File: config.mk
export PLATFORM = ihp-sg13g2
export DESIGN_NAME = pll_lock_reset_seq_flat
export DESIGN_NICKNAME = d
export VERILOG_FILES = /design/src/rtl/pll_rst_pkg.sv /design/src/rtl/pll_lock_reset_seq_if.sv /design/src/rtl/sync_ff_chain.sv /design/src/rtl/pll_lock_reset_seq.sv /design/src/flat_wrapper.sv
export SDC_FILE = /design/constraint.sdc
export NUM_CORES = 1
export LEC_CHECK = 0
export BUFFER_PORTS_ARGS = -buffer_cell sg13g2_buf_1
export CELL_PAD_IN_SITES_DETAIL_PLACEMENT = 2
export CELL_PAD_IN_SITES_GLOBAL_PLACEMENT = 2
export CORE_ASPECT_RATIO = 1.4
export CORE_MARGIN = 17
export CORE_UTILIZATION = 43
export CTS_BUF_LIST = sg13g2_buf_8
export DETAILED_ROUTE_END_ITERATION = 8
export HOLD_SLACK_MARGIN = 0.08
export PLACE_DENSITY = 0.86
export SLEW_MARGIN = 20
export SYNTH_ARGS = -nofsm -noshare
export SYNTH_HDL_FRONTEND = slang
export SYNTH_SLANG_ARGS = --single-unit
File: constraint.sdc
create_clock -name CLK -period 1.57 [get_ports CLK]
set_clock_uncertainty 0.1 [all_clocks]
set_input_delay 0.314 -clock CLK [delete_from_list [all_inputs] [get_ports CLK]]
set_output_delay 0.314 -clock CLK [all_outputs]
set_load 0.05 [all_outputs]
File: src/rtl/pll_rst_pkg.sv
// pll_rst_pkg: state encoding, default parameters and width helper for pll_lock_reset_seq
package pll_rst_pkg;
    typedef enum logic [1:0] {WAIT_LOCK, DEBOUNCE, STAGE, RUN} state_t;
    localparam int SYNC_STAGES_DEF = 2;
    localparam int LOCK_FILTER_DEF = 1024;
    localparam int STAGE_GAP_DEF   = 16;
    localparam int NUM_STAGES_DEF  = 3;
    localparam int LOSS_CNT_W_DEF  = 8;
    function automatic int clog2_min1(input int v);
        return (v < 2) ? 1 : $clog2(v);
    endfunction
endpackage

File: src/rtl/pll_lock_reset_seq_if.sv
// pll_lock_reset_seq_if: lock/reset request inputs and staged reset outputs of the sequencer
//   PLL_LOCK, EXT_RST_N        async requests into the sequencer
//   RST_N_STG, FABRIC_RESET_N  staged and global active-low resets out
//   LOCK_STABLE, LOSS_CNT      debounced lock flag and saturating lock-loss count out
interface pll_lock_reset_seq_if #(
    parameter int NUM_STAGES = 3,
    parameter int LOSS_CNT_W = 8
);
    logic                  PLL_LOCK;
    logic                  EXT_RST_N;
    logic [NUM_STAGES-1:0] RST_N_STG;
    logic                  FABRIC_RESET_N;
    logic                  LOCK_STABLE;
    logic [LOSS_CNT_W-1:0] LOSS_CNT;
    modport master (
        output PLL_LOCK, EXT_RST_N,
        input  RST_N_STG, FABRIC_RESET_N, LOCK_STABLE, LOSS_CNT
    );
    modport slave (
        input  PLL_LOCK, EXT_RST_N,
        output RST_N_STG, FABRIC_RESET_N, LOCK_STABLE, LOSS_CNT
    );
endinterface

File: src/rtl/sync_ff_chain.sv
// sync_ff_chain: STAGES-deep single-bit synchronizer
//   CLK, RESETN  clock and synchronous active-low reset (flops clear to 0)
//   d_i          async input
//   q_o          synchronized output
module sync_ff_chain #(
    parameter int STAGES = 2
) (
    input  logic CLK,
    input  logic RESETN,
    input  logic d_i,
    output logic q_o
);
    logic [STAGES-1:0] s_q;
    always_ff @(posedge CLK) begin
        if (!RESETN) s_q <= '0;
        else         s_q <= {s_q[STAGES-2:0], d_i};
    end
    assign q_o = s_q[STAGES-1];
endmodule

File: src/rtl/pll_lock_reset_seq.sv
// pll_lock_reset_seq: debounces PLL lock and releases reset domains in order
//   CLK     fabric clock (PLL OUT0)
//   RESETN  synchronous active-low block reset
//   bus     slave side: PLL_LOCK/EXT_RST_N in; RST_N_STG, FABRIC_RESET_N, LOCK_STABLE, LOSS_CNT out
module pll_lock_reset_seq
    import pll_rst_pkg::*;
#(
    parameter int SYNC_STAGES = SYNC_STAGES_DEF,
    parameter int LOCK_FILTER = LOCK_FILTER_DEF,
    parameter int STAGE_GAP   = STAGE_GAP_DEF,
    parameter int NUM_STAGES  = NUM_STAGES_DEF,
    parameter int LOSS_CNT_W  = LOSS_CNT_W_DEF
) (
    input logic               CLK,
    input logic               RESETN,
    pll_lock_reset_seq_if.slave bus
);
    localparam int DW = $clog2(LOCK_FILTER);
    localparam int GW = clog2_min1(STAGE_GAP);
    localparam int KW = $clog2(NUM_STAGES + 1);

    if (SYNC_STAGES < 2 || LOCK_FILTER < 2 || STAGE_GAP < 1 || NUM_STAGES < 1 || NUM_STAGES > 8 || LOSS_CNT_W < 1) begin : g_bad_param
        $error("pll_lock_reset_seq: parameter out of range");
    end

    logic lk_s, ex_s, ok;
    sync_ff_chain #(.STAGES(SYNC_STAGES)) u_sync_lk (.CLK(CLK), .RESETN(RESETN), .d_i(bus.PLL_LOCK), .q_o(lk_s));
    sync_ff_chain #(.STAGES(SYNC_STAGES)) u_sync_ex (.CLK(CLK), .RESETN(RESETN), .d_i(bus.EXT_RST_N), .q_o(ex_s));
    assign ok = lk_s & ex_s;

    state_t                state_q, state_d;
    logic [DW-1:0]         dcnt_q, dcnt_d;
    logic [GW-1:0]         gcnt_q, gcnt_d;
    logic [KW-1:0]         k_q, k_d;
    logic [NUM_STAGES-1:0] stg_q, stg_d;
    logic                  fab_q, fab_d;
    logic                  stab_q, stab_d;
    logic [LOSS_CNT_W-1:0] loss_q, loss_d;

    always_ff @(posedge CLK) begin
        if (!RESETN) begin
            state_q <= WAIT_LOCK;
            dcnt_q  <= '0;
            gcnt_q  <= '0;
            k_q     <= '0;
            stg_q   <= '0;
            fab_q   <= 1'b0;
            stab_q  <= 1'b0;
            loss_q  <= '0;
        end else begin
            state_q <= state_d;
            dcnt_q  <= dcnt_d;
            gcnt_q  <= gcnt_d;
            k_q     <= k_d;
            stg_q   <= stg_d;
            fab_q   <= fab_d;
            stab_q  <= stab_d;
            loss_q  <= loss_d;
        end
    end

    always_comb begin
        state_d = state_q;
        dcnt_d  = dcnt_q;
        gcnt_d  = gcnt_q;
        k_d     = k_q;
        stg_d   = stg_q;
        fab_d   = fab_q;
        stab_d  = stab_q;
        loss_d  = loss_q;
        // Abort once sequencing has begun; only a real lock loss is counted, once per event.
        if ((state_q == STAGE || state_q == RUN) && !ok) begin
            state_d = WAIT_LOCK;
            gcnt_d  = '0;
            k_d     = '0;
            stg_d   = '0;
            fab_d   = 1'b0;
            stab_d  = 1'b0;
            loss_d  = (!lk_s && loss_q != '1) ? loss_q + LOSS_CNT_W'(1) : loss_q;
        end else begin
            case (state_q)
                WAIT_LOCK: begin
                    state_d = ok ? DEBOUNCE : WAIT_LOCK;
                    dcnt_d  = '0;
                end
                DEBOUNCE: begin
                    if (!ok) begin
                        state_d = WAIT_LOCK;
                        dcnt_d  = '0;
                    end else if (dcnt_q == DW'(LOCK_FILTER - 1)) begin
                        state_d = STAGE;
                        stab_d  = 1'b1;
                        gcnt_d  = '0;
                        k_d     = '0;
                    end else begin
                        dcnt_d = dcnt_q + DW'(1);
                    end
                end
                STAGE: begin
                    if (gcnt_q == GW'(STAGE_GAP - 1)) begin
                        stg_d  = stg_q | (NUM_STAGES'(1) << k_q);
                        gcnt_d = '0;
                        k_d    = k_q + KW'(1);
                        if (k_q == KW'(NUM_STAGES - 1)) begin
                            state_d = RUN;
                            fab_d   = 1'b1;
                        end
                    end else begin
                        gcnt_d = gcnt_q + GW'(1);
                    end
                end
                default: state_d = state_q;
            endcase
        end
    end

    assign bus.RST_N_STG      = stg_q;
    assign bus.FABRIC_RESET_N = fab_q;
    assign bus.LOCK_STABLE    = stab_q;
    assign bus.LOSS_CNT       = loss_q;
endmodule

File: src/flat_wrapper.sv
// flat-port wrapper written by rule: the top's interface ports become plain ports
module pll_lock_reset_seq_flat import pll_rst_pkg::*;
#(
    parameter int SYNC_STAGES = SYNC_STAGES_DEF,
    parameter int LOCK_FILTER = LOCK_FILTER_DEF,
    parameter int STAGE_GAP   = STAGE_GAP_DEF,
    parameter int NUM_STAGES  = NUM_STAGES_DEF,
    parameter int LOSS_CNT_W  = LOSS_CNT_W_DEF
)
  (CLK, RESETN, bus_PLL_LOCK, bus_EXT_RST_N, bus_RST_N_STG, bus_FABRIC_RESET_N, bus_LOCK_STABLE, bus_LOSS_CNT);
  pll_lock_reset_seq_if #(.NUM_STAGES(NUM_STAGES), .LOSS_CNT_W(LOSS_CNT_W)) bus_i ();
  input logic CLK;
  input logic RESETN;
  input wire logic [$bits(bus_i.PLL_LOCK)-1:0] bus_PLL_LOCK;
  input wire logic [$bits(bus_i.EXT_RST_N)-1:0] bus_EXT_RST_N;
  output wire logic [$bits(bus_i.RST_N_STG)-1:0] bus_RST_N_STG;
  output wire logic [$bits(bus_i.FABRIC_RESET_N)-1:0] bus_FABRIC_RESET_N;
  output wire logic [$bits(bus_i.LOCK_STABLE)-1:0] bus_LOCK_STABLE;
  output wire logic [$bits(bus_i.LOSS_CNT)-1:0] bus_LOSS_CNT;
  assign bus_i.PLL_LOCK = bus_PLL_LOCK;
  assign bus_i.EXT_RST_N = bus_EXT_RST_N;
  assign bus_RST_N_STG = bus_i.RST_N_STG;
  assign bus_FABRIC_RESET_N = bus_i.FABRIC_RESET_N;
  assign bus_LOCK_STABLE = bus_i.LOCK_STABLE;
  assign bus_LOSS_CNT = bus_i.LOSS_CNT;
  pll_lock_reset_seq #(.SYNC_STAGES(SYNC_STAGES), .LOCK_FILTER(LOCK_FILTER), .STAGE_GAP(STAGE_GAP), .NUM_STAGES(NUM_STAGES), .LOSS_CNT_W(LOSS_CNT_W)) u_core (.CLK(CLK), .RESETN(RESETN), .bus(bus_i));
endmodule
======== Yosys cells after proc, flatten, opt, wreduce, memory -nomap -nowiden ========
Index checks and enable logic that the tools add are counted.
W data, S select, Z words.
word-level totals
  flip-flop bits (word level) ............. 35
  bits in latches ......................... 0
  memory bits (writable) .................. 0
  memory bits (read-only) ................. 0
  logic and storage cells ................. 67
  memories kept ........................... 0
cells by class
  $add $sub $neg .......................... 4
  multipliers ............................. 0
  divide/modulo/power cells ............... 0
  $lt $le $gt $ge ......................... 0
  equal/unequal tests ..................... 13
  shift operators ......................... 1
  mux-type cells .......................... 17
  bitwise operators ....................... 4
  reduce and logical (&&, ||, !) cells .... 18
operators with widths
  operator                 count
  $mux W10                 2
  $pmux W10 S2             1
  $mux W2                  7
  $mux W4                  3
  $reduce_and A3 Y1        4
  $add A10 B1 Y10 const B  1
  $eq A10 B10 Y1 const B   1
  $add A8 B1 Y8 const B    1
  $ne A8 B8 Y1 const B     1
  $pmux W4 S2              1
  $reduce_and A4 Y1        2
  $eq A2 B2 Y1 const B     3
  $ne A3 B3 Y1 const B     2
  $pmux W2 S3              1
  $add A4 B1 Y4 const B    1
  $eq A4 B4 Y1 const B     1
  $ne A2 B1 Y1 const B     2
  $ne A2 B2 Y1 const B     2
  $pmux W2 S2              1
  $reduce_and A2 Y1        2
  $reduce_bool A2 Y1       2
  $or A3 B3 Y3             1
  $reduce_bool A3 Y1       1
  $shl A1 B2 Y3 const A    1
  10 further kinds         13

======== Longest topological paths before layout ========
Gate-level depths: netlist of run 1.
  depth after elaboration ................. 5
  gate-level depth with buffers ........... 5

======== By module ========
A second synthesis of run 1 with hierarchy kept.
unflattened totals
  cells, all modules ...................... 181
  area, all modules ....................... 3039.1 sq um
modules (own cells, without submodules)
  module              instances  cells an instance  area each (sq um)  sequential area each (sq um)
  pll_lock_reset_seq  1          171                2792.3             1518.7
  sync_ff_chain       2          5                  123.4              98.0

======== Least setup slack after synthesis of run 1 ========
No wires, ideal clock.
  path kind ............................... register to register
  start ................................... reg u_core.loss_q[0] (netlist: u_core.bus.LOSS_CNT[0])
  end ..................................... reg u_core.loss_q[4] (netlist: u_core.bus.LOSS_CNT[4])
  arrival time ............................ 953 ps
  data required time ...................... 1348 ps
  path slack .............................. 395 ps
  cell stages (with the launch flop) ...... 5
  path buffers ............................ 0
  cells stage by stage .................... dfrbpq_1 > nand3b_1 > or2_1 > nor3_1 > mux2_1
between the ends
  cells in the longest elaborated chain, start to end .. 3
  elaborated cells between the ends (all ways) .. 4
  classes of those cells .................. 1 x add/sub; 1 x eq/ne; 2 x reduce/logical
RTL lines
  what                                                                   RTL line                  text
  from (decl)                                                            pll_lock_reset_seq.sv:38  logic [LOSS_CNT_W-1:0] loss_q, loss_d;
  from (signal assigned)                                                 pll_lock_reset_seq.sv:58  loss_q <= loss_d;
  parallel branches: the longest is 3 deep, another holds $add A8 B1 Y8  n/a
Several ways; the timed one is not identified.
A chain may end at the register's enable or synchronous reset.

======== Worst setup path in the final report of run 1 ========
  start ................................... reg u_core.gcnt_q[0]
  end ..................................... reg u_core.k_q[1]
between the ends
  cells in the longest elaborated chain, start to end .. 3
RTL lines
  what                                RTL line                   text
  from (decl)                         pll_lock_reset_seq.sv:33   logic [GW-1:0] gcnt_q, gcnt_d;
  from (signal assigned)              pll_lock_reset_seq.sv:53   gcnt_q <= gcnt_d;
  $eq A4 B4 Y1                        pll_lock_reset_seq.sv:100  if (gcnt_q == GW'(STAGE_GAP - 1)) begin
  $ne A2 B2 Y1 (no source line)       n/a
  $reduce_and A4 Y1 (no source line)  n/a
  to (signal assigned)                pll_lock_reset_seq.sv:54   k_q <= k_d;
  to (decl)                           pll_lock_reset_seq.sv:34   logic [KW-1:0] k_q, k_d;
Every way passes these cells.

==> results of run 1 <==
kinds of logic (layout without fill, tap and decap cells):
group / after synthesis / after routing / share of synthesized area (%)
buf+inv: 14 / 45 / 2.75
compound gates: 53 / 53 / 16.2
other cells: 1 / 35 / 0.229
xor+xnor: 2 / 2 / 0.917
simple gates: 85 / 85 / 24.6
mux: 2 / 2 / 1.15
flops: 35 / 35 / 54.2
registers in the layout (all words and copies together), names as in the netlist:
name                       flops
u_core.bus.LOSS_CNT            8
u_core.bus.RST_N_STG           3
u_core.u_sync_ex.s_q           2
u_core.u_sync_lk.s_q           2
u_core.bus.FABRIC_RESET_N      1
u_core.state_q                 2
u_core.dcnt_q                 10
u_core.gcnt_q                  4
u_core.bus.LOCK_STABLE         1
u_core.k_q                     2
power by group through the flow:
stage / clock network (mW) / registers, mW / logic, mW
global route: 0.729 / 1.21 / 0.0316
global placement: 0 / 1.22 / 0.0242
detailed placement: 0 / 1.22 / 0.0251
floorplan: 0 / 1.22 / 0.0186
CTS: 0.687 / 1.21 / 0.0252
finish: 0.670 / 1.21 / 0.0269
placed cells by master (no fill, tap or decap), types with 14 or more instances in the layout:
cell,count
inv_1,15
nand2_1,14
tiehi,35
dfrbpq_1,35
a21oi_1,26
buf_1,21
nor2_1,15
o21ai_1,21
path summary, 6_finish.rpt:
check | startpoint | slack, ns | to
max reg2reg | u_core.gcnt_q[0]$_SDFFE_PP0P_ | 0.28 | u_core.k_q[1]$_SDFFE_PP0P_
min | u_core.u_sync_ex.s_q[0]$_SDFF_PN0_ | 0.16 | u_core.u_sync_ex.s_q[1]$_SDFF_PN0_
min reg2reg | u_core.u_sync_ex.s_q[0]$_SDFF_PN0_ | 0.16 | u_core.u_sync_ex.s_q[1]$_SDFF_PN0_
max | u_core.gcnt_q[0]$_SDFFE_PP0P_ | 0.28 | u_core.k_q[1]$_SDFFE_PP0P_
final cells by class:
cell class	instances	area share [%]
Tie cell	35	6.74
Sequential cell	35	45.5
Clock inverter	5	0.722
Timing Repair Buffer	21	4.04
Multi-Input combinational cell	142	35.9
Inverter	10	1.44
Clock buffer	9	5.63
per-stage QoR:
step,cells,total power [mW],area [µm²]
floorplan,226,1.24,3410
global placement,243,1.25,3530
detailed placement,243,1.25,3530
CTS,257,1.93,3770
global route,257,1.97,3770
finish,257,1.91,3770
layer usage:
metal | track usage (%) | vias up | routed length, µm
Metal2 | 20.4 | 681 | 3970
Metal3 | 8.67 | 18 | 2250
Metal1 | - | 799 | -
Metal4 | 0 | 2 | 92
Metal5 | 0 | - | 5
==> flow_summary.toml, run 1 <==
[run_status]
status = "finished, final reports clean"

[power]
p_int_mw = 1.65
ir_drop_mv = 7.68
clock_power_share_pct = 35.0
pwr-share-seq_pct = 63.5
p_per_area_nw_per_um2 = 507
p_sw_mw = 0.263
leakage_nw = 211
swShare_pct = 13.8
p_comb_share_pct = 1.4

[cells_and_area]
nFillCells = 466
drive_gt1_share_pct = 5.84
diodes = 0
final_net_count = 258
multi_input_area_um2 = 1360
area_growth_pct = 19.2
utilization_pct = 53.3
seq_area_um2 = 1710

[clock_network]
clk_path_buf_depth = 2
h-tree-depth = 3
path_clk_slew_ns = 0.03
cts_buffers = 9
holdBufCountCts = 0
postCtsSetupRepairBufs = 0
clk_latency_ns = 0.17
clockRootBuffer = "buf_8"
cts_resized = 0
clock_sinks = 35
tritoncts = "built"

[synthesis]
synthDominantCellAreaShare_pct = 54.2
netlist_area_um2 = 3160
ys.flop_type = "dfrbpq_1"
synthCells = 192
yosysSeqAreaShare_pct = 54.2
yosysMostFrequentCell = "dfrbpq_1"
synth_warnings = 1
synth_common_cells = "35 x dfrbpq_1, 26 x a21oi_1, 21 x o21ai_1"
yosys_register_bits = 35
yosysTopAreaCell = "dfrbpq_1"
synth.distinct_cells = 29
syn_avg_cell_area_um2 = 16.5
yosys-top-cells-area = "dfrbpq_1 54%, a21oi_1 7.5%, o21ai_1 6.0%"

[floorplan]
die_w_um = 107
die_area_um2 = 14400
ios = 17
core_um2 = 7080
taps = 0
row_count = 26
start_util_pct = 44.7
die_h_um = 136

[timing]
worst_pin_slew_ns = 0.465
fin_crit_ns = 1.29
setup_viol = 0
setup_slack_ns = 0.279
rsz0062_at_grt = "no"
slew_viol_final = 0
hold_viol = 0
drv_fanout = 0
finalCritPeriodShare_pct = 82.2
whs_ns = 0.162
max_slew_margin_pct = 81.5
setup_tns_ns = 0
fmax_mhz = 775

[placement]
routabilityCongestion = 0.478
pre_cts_ws_ns = 0.292
hpwl_mm = 4.90
io_buffers = 16

[setup_path]
cp_slowest_stage_delay_ns = 0.31
crit_required_ns = 1.51
path_cells = "nand4_1 -> nor4_1 -> o21ai_1 -> a21oi_1"
reg2reg_depth = 4
crit_family = "simple AND/OR/NAND/NOR gates"
worst-path-max-fanout = 7
arrival_ns = 1.23
path_class = "reg2reg"
critical_path.endpoint_type = "flop"
startpoint_type = "flop"
worst-path-buf-inv = 0
crit_cells = 4
critPathSlowestCell = "nand4_1"

[route]
drt_pre_antenna_iters = 4
avgViaCountPerCell = 5.84
vias = 1500
ant_nets = 0
wl_per_cell_um = 24.6
drc = 0
drt_iter0_markers = 104
wirelength_mm = 6.32

[min_path]
hold_depth = 1
hp-class = "reg2reg"

[job]
max_cap_viol_count = 0

[global_route]
grt_pass1_wl_mm = 10.7
grt_usage_pct = 6.93
grt_pass1_vias = 1635
grt_overflow_total = 0
grt_max_degree = 9
antenna_found_initial = 0
Power figures use the tool's default switching activity.
==> run 2: changes to the inputs <==
--- a/config.mk
+++ b/config.mk
@@ -10,11 +10,11 @@
 export CELL_PAD_IN_SITES_GLOBAL_PLACEMENT = 2
 export CORE_ASPECT_RATIO = 1.4
 export CORE_MARGIN = 17
-export CORE_UTILIZATION = 43
+export CORE_UTILIZATION = 40
 export CTS_BUF_LIST = sg13g2_buf_8
 export DETAILED_ROUTE_END_ITERATION = 8
 export HOLD_SLACK_MARGIN = 0.08
-export PLACE_DENSITY = 0.86
+export PLACE_DENSITY = 0.81
 export SLEW_MARGIN = 20
 export SYNTH_ARGS = -nofsm -noshare
 export SYNTH_HDL_FRONTEND = slang
==> constraint.sdc (replaced) <==
create_clock -name CLK -period 1.3 [get_ports CLK]
set_clock_uncertainty 0.1 [all_clocks]
set_input_delay 0.26 -clock CLK [delete_from_list [all_inputs] [get_ports CLK]]
set_output_delay 0.26 -clock CLK [all_outputs]
set_load 0.05 [all_outputs]
==> flow_summary.toml, run 2 (same netlist as run 1, synthesis figures left out) <==
[cells_and_area]
seq_area_um2 = 1710
top_register = "u_core.dcnt_q"
stdcell_count = 268
drive_gt1_share_pct = 6.34
diodes = 0
final_cell_mix = "35 x dfrbpq_1, 35 x tiehi, 31 x buf_1"
final_net_count = 269
utilization_pct = 50.5
area_growth_pct = 22.0
design_area_um2 = 3860
multi_input_area_um2 = 1360
nFillCells = 503
largest_register_ffs = 10

[floorplan]
die_h_um = 139
core_um2 = 7640
taps = 0
die_area_um2 = 15200
start_util_pct = 41.4
die_w_um = 109
ios = 17
row_count = 27

[clock_network]
clock_sinks = 35
clk_path_buf_depth = 2
path_clk_slew_ns = 0.03
cts_buffers = 9
clk_latency_ns = 0.17
clockRootBuffer = "buf_8"
tritoncts = "built"
h-tree-depth = 3

[setup_path]
arrival_ns = 1.20
setup.worst_path.start = "u_core.state_q[1]$_SDFFE_PP0P_"
reg2reg_depth = 4
r2r-start = "u_core.state_q[1]$_SDFFE_PP0P_"
crit_required_ns = 1.26
rrSetupSlack_ns = 0.06
endpoint = "u_core.bus.LOSS_CNT[4]$_SDFFE_PN0P_"
r2r_end = "u_core.bus.LOSS_CNT[4]$_SDFFE_PN0P_"
critical_path.endpoint_type = "flop"
worst-path-max-fanout = 6
path_class = "reg2reg"
startpoint_type = "flop"

[placement]
routabilityCongestion = 0.481
hpwl_mm = 5.15
io_buffers = 16
placed_area_um2 = 3570
pre_cts_ws_ns = 0.0866
dp.cells = 248

[timing]
setup_slack_ns = 0.0578
setup_tns_ns = 0
hold_viol = 0
finalCritPeriodShare_pct = 95.6
setup_viol = 0
max_slew_margin_pct = 89.4
fin_crit_ns = 1.24
fmax_mhz = 805
worst_pin_slew_ns = 0.266
drv_fanout = 0
whs_ns = 0.137
slew_viol_final = 0

[route]
top_layer = "Metal4"
drt_pre_antenna_iters = 4
ant_nets = 0
drt_iter0_markers = 111
wl_metal3_mm = 2.23
wirelength_mm = 6.85
wl_metal4_um = 242
wl_metal2_mm = 4.37
wl_per_cell_um = 25.6
avgViaCountPerCell = 5.90
drc = 0
vias = 1580

[run_status]
status = "finished, final reports clean"

[power]
clock_power_share_pct = 35.5
p_sw_mw = 0.333
swShare_pct = 14.4
p_per_area_nw_per_um2 = 602
ir_drop_mv = 3.69
power_mw = 2.32
p_int_mw = 1.99
p_comb_share_pct = 1.4
pwr-share-seq_pct = 63.1
leakage_nw = 243

[global_route]
grt_usage_pct = 6.61
grt_pass1_vias = 1643
antenna_found_initial = 0
grt_max_degree = 9
grt_pass1_wl_mm = 10.9
grt_overflow_total = 0

[min_path]
hp-class = "in2reg"

[job]
max_cap_viol_count = 0
run 2: cell types whose count changed in the layout (fill, tap and decap cells not counted), sizes merged:
cell / delta
buf: +11
run 2: final cells by class:
class | instances | area share, %
sequential | 35 | 44.4
clock buffer | 9 | 5.50
inverter | 10 | 1.41
multi-input combinational | 142 | 35.3
timing repair buffer | 32 | 6.06
clock inverter | 5 | 0.705
tie | 35 | 6.58
run 2: worst min path at each step:
stage                                             from                            endpoint  slack [ns]  cells past startpoint
floorplan           u_core.u_sync_ex.s_q[0]$_SDFF_PN0_  u_core.u_sync_ex.s_q[1]$_SDFF_PN0_        0.15                      1
global placement    u_core.u_sync_ex.s_q[0]$_SDFF_PN0_  u_core.u_sync_ex.s_q[1]$_SDFF_PN0_        0.15                      1
detailed placement  u_core.u_sync_lk.s_q[0]$_SDFF_PN0_  u_core.u_sync_lk.s_q[1]$_SDFF_PN0_        0.16                      1
CTS                                      bus_EXT_RST_N  u_core.u_sync_ex.s_q[0]$_SDFF_PN0_        0.13                      2
global route                             bus_EXT_RST_N  u_core.u_sync_ex.s_q[0]$_SDFF_PN0_        0.13                      2
finish                                   bus_EXT_RST_N  u_core.u_sync_ex.s_q[0]$_SDFF_PN0_        0.14                      2
run 2: worst max-delay path: stages, from the launching register on:
cell and delay (ns):
dfrbpq_1 0.24, nand3b_1 0.24, or2_1 0.21, nor3_1 0.15, mux2_1 0.19
run 2: layer usage:
metal	vias up	global-route usage, %
Metal5	-	0
Metal4	0	0
Metal3	40	7.68
Metal2	720	20.6
Metal1	820	-
run 2: repair_timing:
| item | in CTS | in global routing |
|---|---|---|
| setup buffers | 0 | 6 |
| endpoints found under the setup margin | 0 | 6 |
| hold buffers | 0 | 0 |
| gates resized for setup | 0 | 1 |
run 2: power groups by stage:
stage                     Clock [mW]  Combinational, mW  Sequential [mW]
after floorplan                    0             0.0225             1.48
after global placement             0             0.0300             1.48
after detailed placement           0             0.0307             1.48
after CTS                      0.839             0.0312             1.47
after global routing           0.886             0.0396             1.47
final                          0.824             0.0332             1.47
==> run 3: changes to the inputs <==
--- a/config.mk
+++ b/config.mk
@@ -15,6 +15,7 @@
 export DETAILED_ROUTE_END_ITERATION = 8
 export HOLD_SLACK_MARGIN = 0.08
 export PLACE_DENSITY = 0.81
+export SKIP_LAST_GASP = 1
 export SLEW_MARGIN = 20
 export SYNTH_ARGS = -nofsm -noshare
 export SYNTH_HDL_FRONTEND = slang
==> constraint.sdc (replaced) <==
create_clock -name CLK -period 1.4 [get_ports CLK]
set_clock_uncertainty 0.1 [all_clocks]
set_input_delay 0.28 -clock CLK [delete_from_list [all_inputs] [get_ports CLK]]
set_output_delay 0.28 -clock CLK [all_outputs]
set_load 0.05 [all_outputs]
==> flow_summary.toml, run 3 (same netlist as run 1, synthesis figures left out) <==
[job]
max_cap_viol_count = 0

[power]
p_per_area_nw_per_um2 = 566
ir_drop_mv = 5.79
leakage_nw = 245

[route]
ant_nets = 0
avgViaCountPerCell = 5.74
wl_per_cell_um = 24.4
drt_pre_antenna_iters = 4
wl_metal3_mm = 2.30
drc = 0
wl_metal4_um = 66
wirelength_mm = 6.39
wl_metal2_mm = 4.02
vias = 1505
drt_iter0_markers = 90

[timing]
setup_slack_ns = 0.189
setup_viol = 0
slew_viol_final = 0
worst_pin_slew_ns = 0.318
drv_fanout = 0
max_slew_margin_pct = 87.3
setup_tns_ns = 0
fin_crit_ns = 1.21
finalCritPeriodShare_pct = 86.5
fmax_mhz = 826
rsz0062_at_grt = "no"
hold_viol = 0

[placement]
io_buffers = 16
pre_cts_ws_ns = 0.178
hpwl_mm = 4.89
placed_area_um2 = 3550
dp.cells = 246
routabilityCongestion = 0.477

[floorplan]
taps = 0
die_w_um = 109
start_util_pct = 41.4
die_area_um2 = 15200
row_count = 27
ios = 17
die_h_um = 139
core_um2 = 7640

[min_path]
hp-class = "in2reg"
hold_start = "bus_EXT_RST_N"

[global_route]
grt_overflow_total = 0
grt_use_metal4_pct = 0
use_metal2_pct = 19.7
grt_max_degree = 9
antenna_found_initial = 0
metal3_usage_pct = 8.12
grt_pass1_wl_mm = 10.7
grt_usage_pct = 6.53
grt.busiest_layer = "Metal2"
grt_pass1_vias = 1639

[cells_and_area]
stdcell_count = 262
drive_gt1_share_pct = 6.11
diodes = 0
design_area_um2 = 3810
final_cell_mix = "35 x dfrbpq_1, 35 x tiehi, 26 x a21oi_1"
largest_register_ffs = 10
final_net_count = 263
top_register = "u_core.dcnt_q"
area_growth_pct = 20.5

[setup_path]
crit_required_ns = 1.34
path_class = "reg2reg"
setup.worst_path.start = "u_core.state_q[1]$_SDFFE_PP0P_"
r2r-start = "u_core.state_q[1]$_SDFFE_PP0P_"
critical_path.endpoint_type = "flop"
worst-path-max-fanout = 8
startpoint_type = "flop"
arrival_ns = 1.15

[clock_network]
path_clk_slew_ns = 0.03
clk_path_buf_depth = 2
cts_resized = 0
clockRootBuffer = "buf_8"
h-tree-depth = 3
tritoncts = "built"
clk_latency_ns = 0.17
postCtsSetupRepairBufs = 0
holdBufCountCts = 0
cts_buffers = 9
clock_sinks = 35

[run_status]
status = "finished, final reports clean"
run 3: cell count changes in the layout (fill, tap and decap cells not counted), sizes merged:
cell	change
buf	-6
run 3: critical path, stage by stage, from the launching register on:
cell and delay [ns]:
dfrbpq_1 0.22, nand2b_1 0.20, nor2_2 0.21, buf_1 0.16
a221oi_1 0.09, nor3_1 0.10
run 3: worst paths after layout:
path,endpoint,cells after the start,slack [ns]
worst max-delay path,u_core.dcnt_q[7]$_SDFFE_PN0P_,5,0.19
worst max register to register,u_core.dcnt_q[7]$_SDFFE_PN0P_,5,0.19
worst min register to register,u_core.u_sync_lk.s_q[1]$_SDFF_PN0_,1,0.16
worst min-delay path,u_core.u_sync_ex.s_q[0]$_SDFF_PN0_,2,0.16
run 3: per-layer routing:
metal	part of all wire, %	vias up
Metal4	1.0	0
Metal2	63	687
Metal3	36	13
Metal1	-	805
Metal5	0	-
run 3: metrics by stage:
step / power (mW) / util [%] / hold slack (ns)
after floorplan: 1.39 / - / 0.149
after global placement: 1.40 / 46.5 / 0.151
after detailed placement: 1.40 / 46.5 / 0.158
after CTS: 2.17 / 49.6 / 0.151
after global routing: 2.23 / 49.9 / 0.146
final: 2.16 / 49.9 / 0.158
run 3: report_power, final:
part	internal [mW]	switching, mW
Sequential	1.36	0.00133
Combinational	0.00585	0.0246
Clock	0.482	0.286
run 3: area by class of cell:
class,instances,area (µm²)
Clock buffer,9,212
Clock inverter,5,27.2
Fill cell,511,3830
Inverter,10,54.4
Multi-Input combinational cell,142,1360
Sequential cell,35,1710
Tie cell,35,254
Timing Repair Buffer,26,196
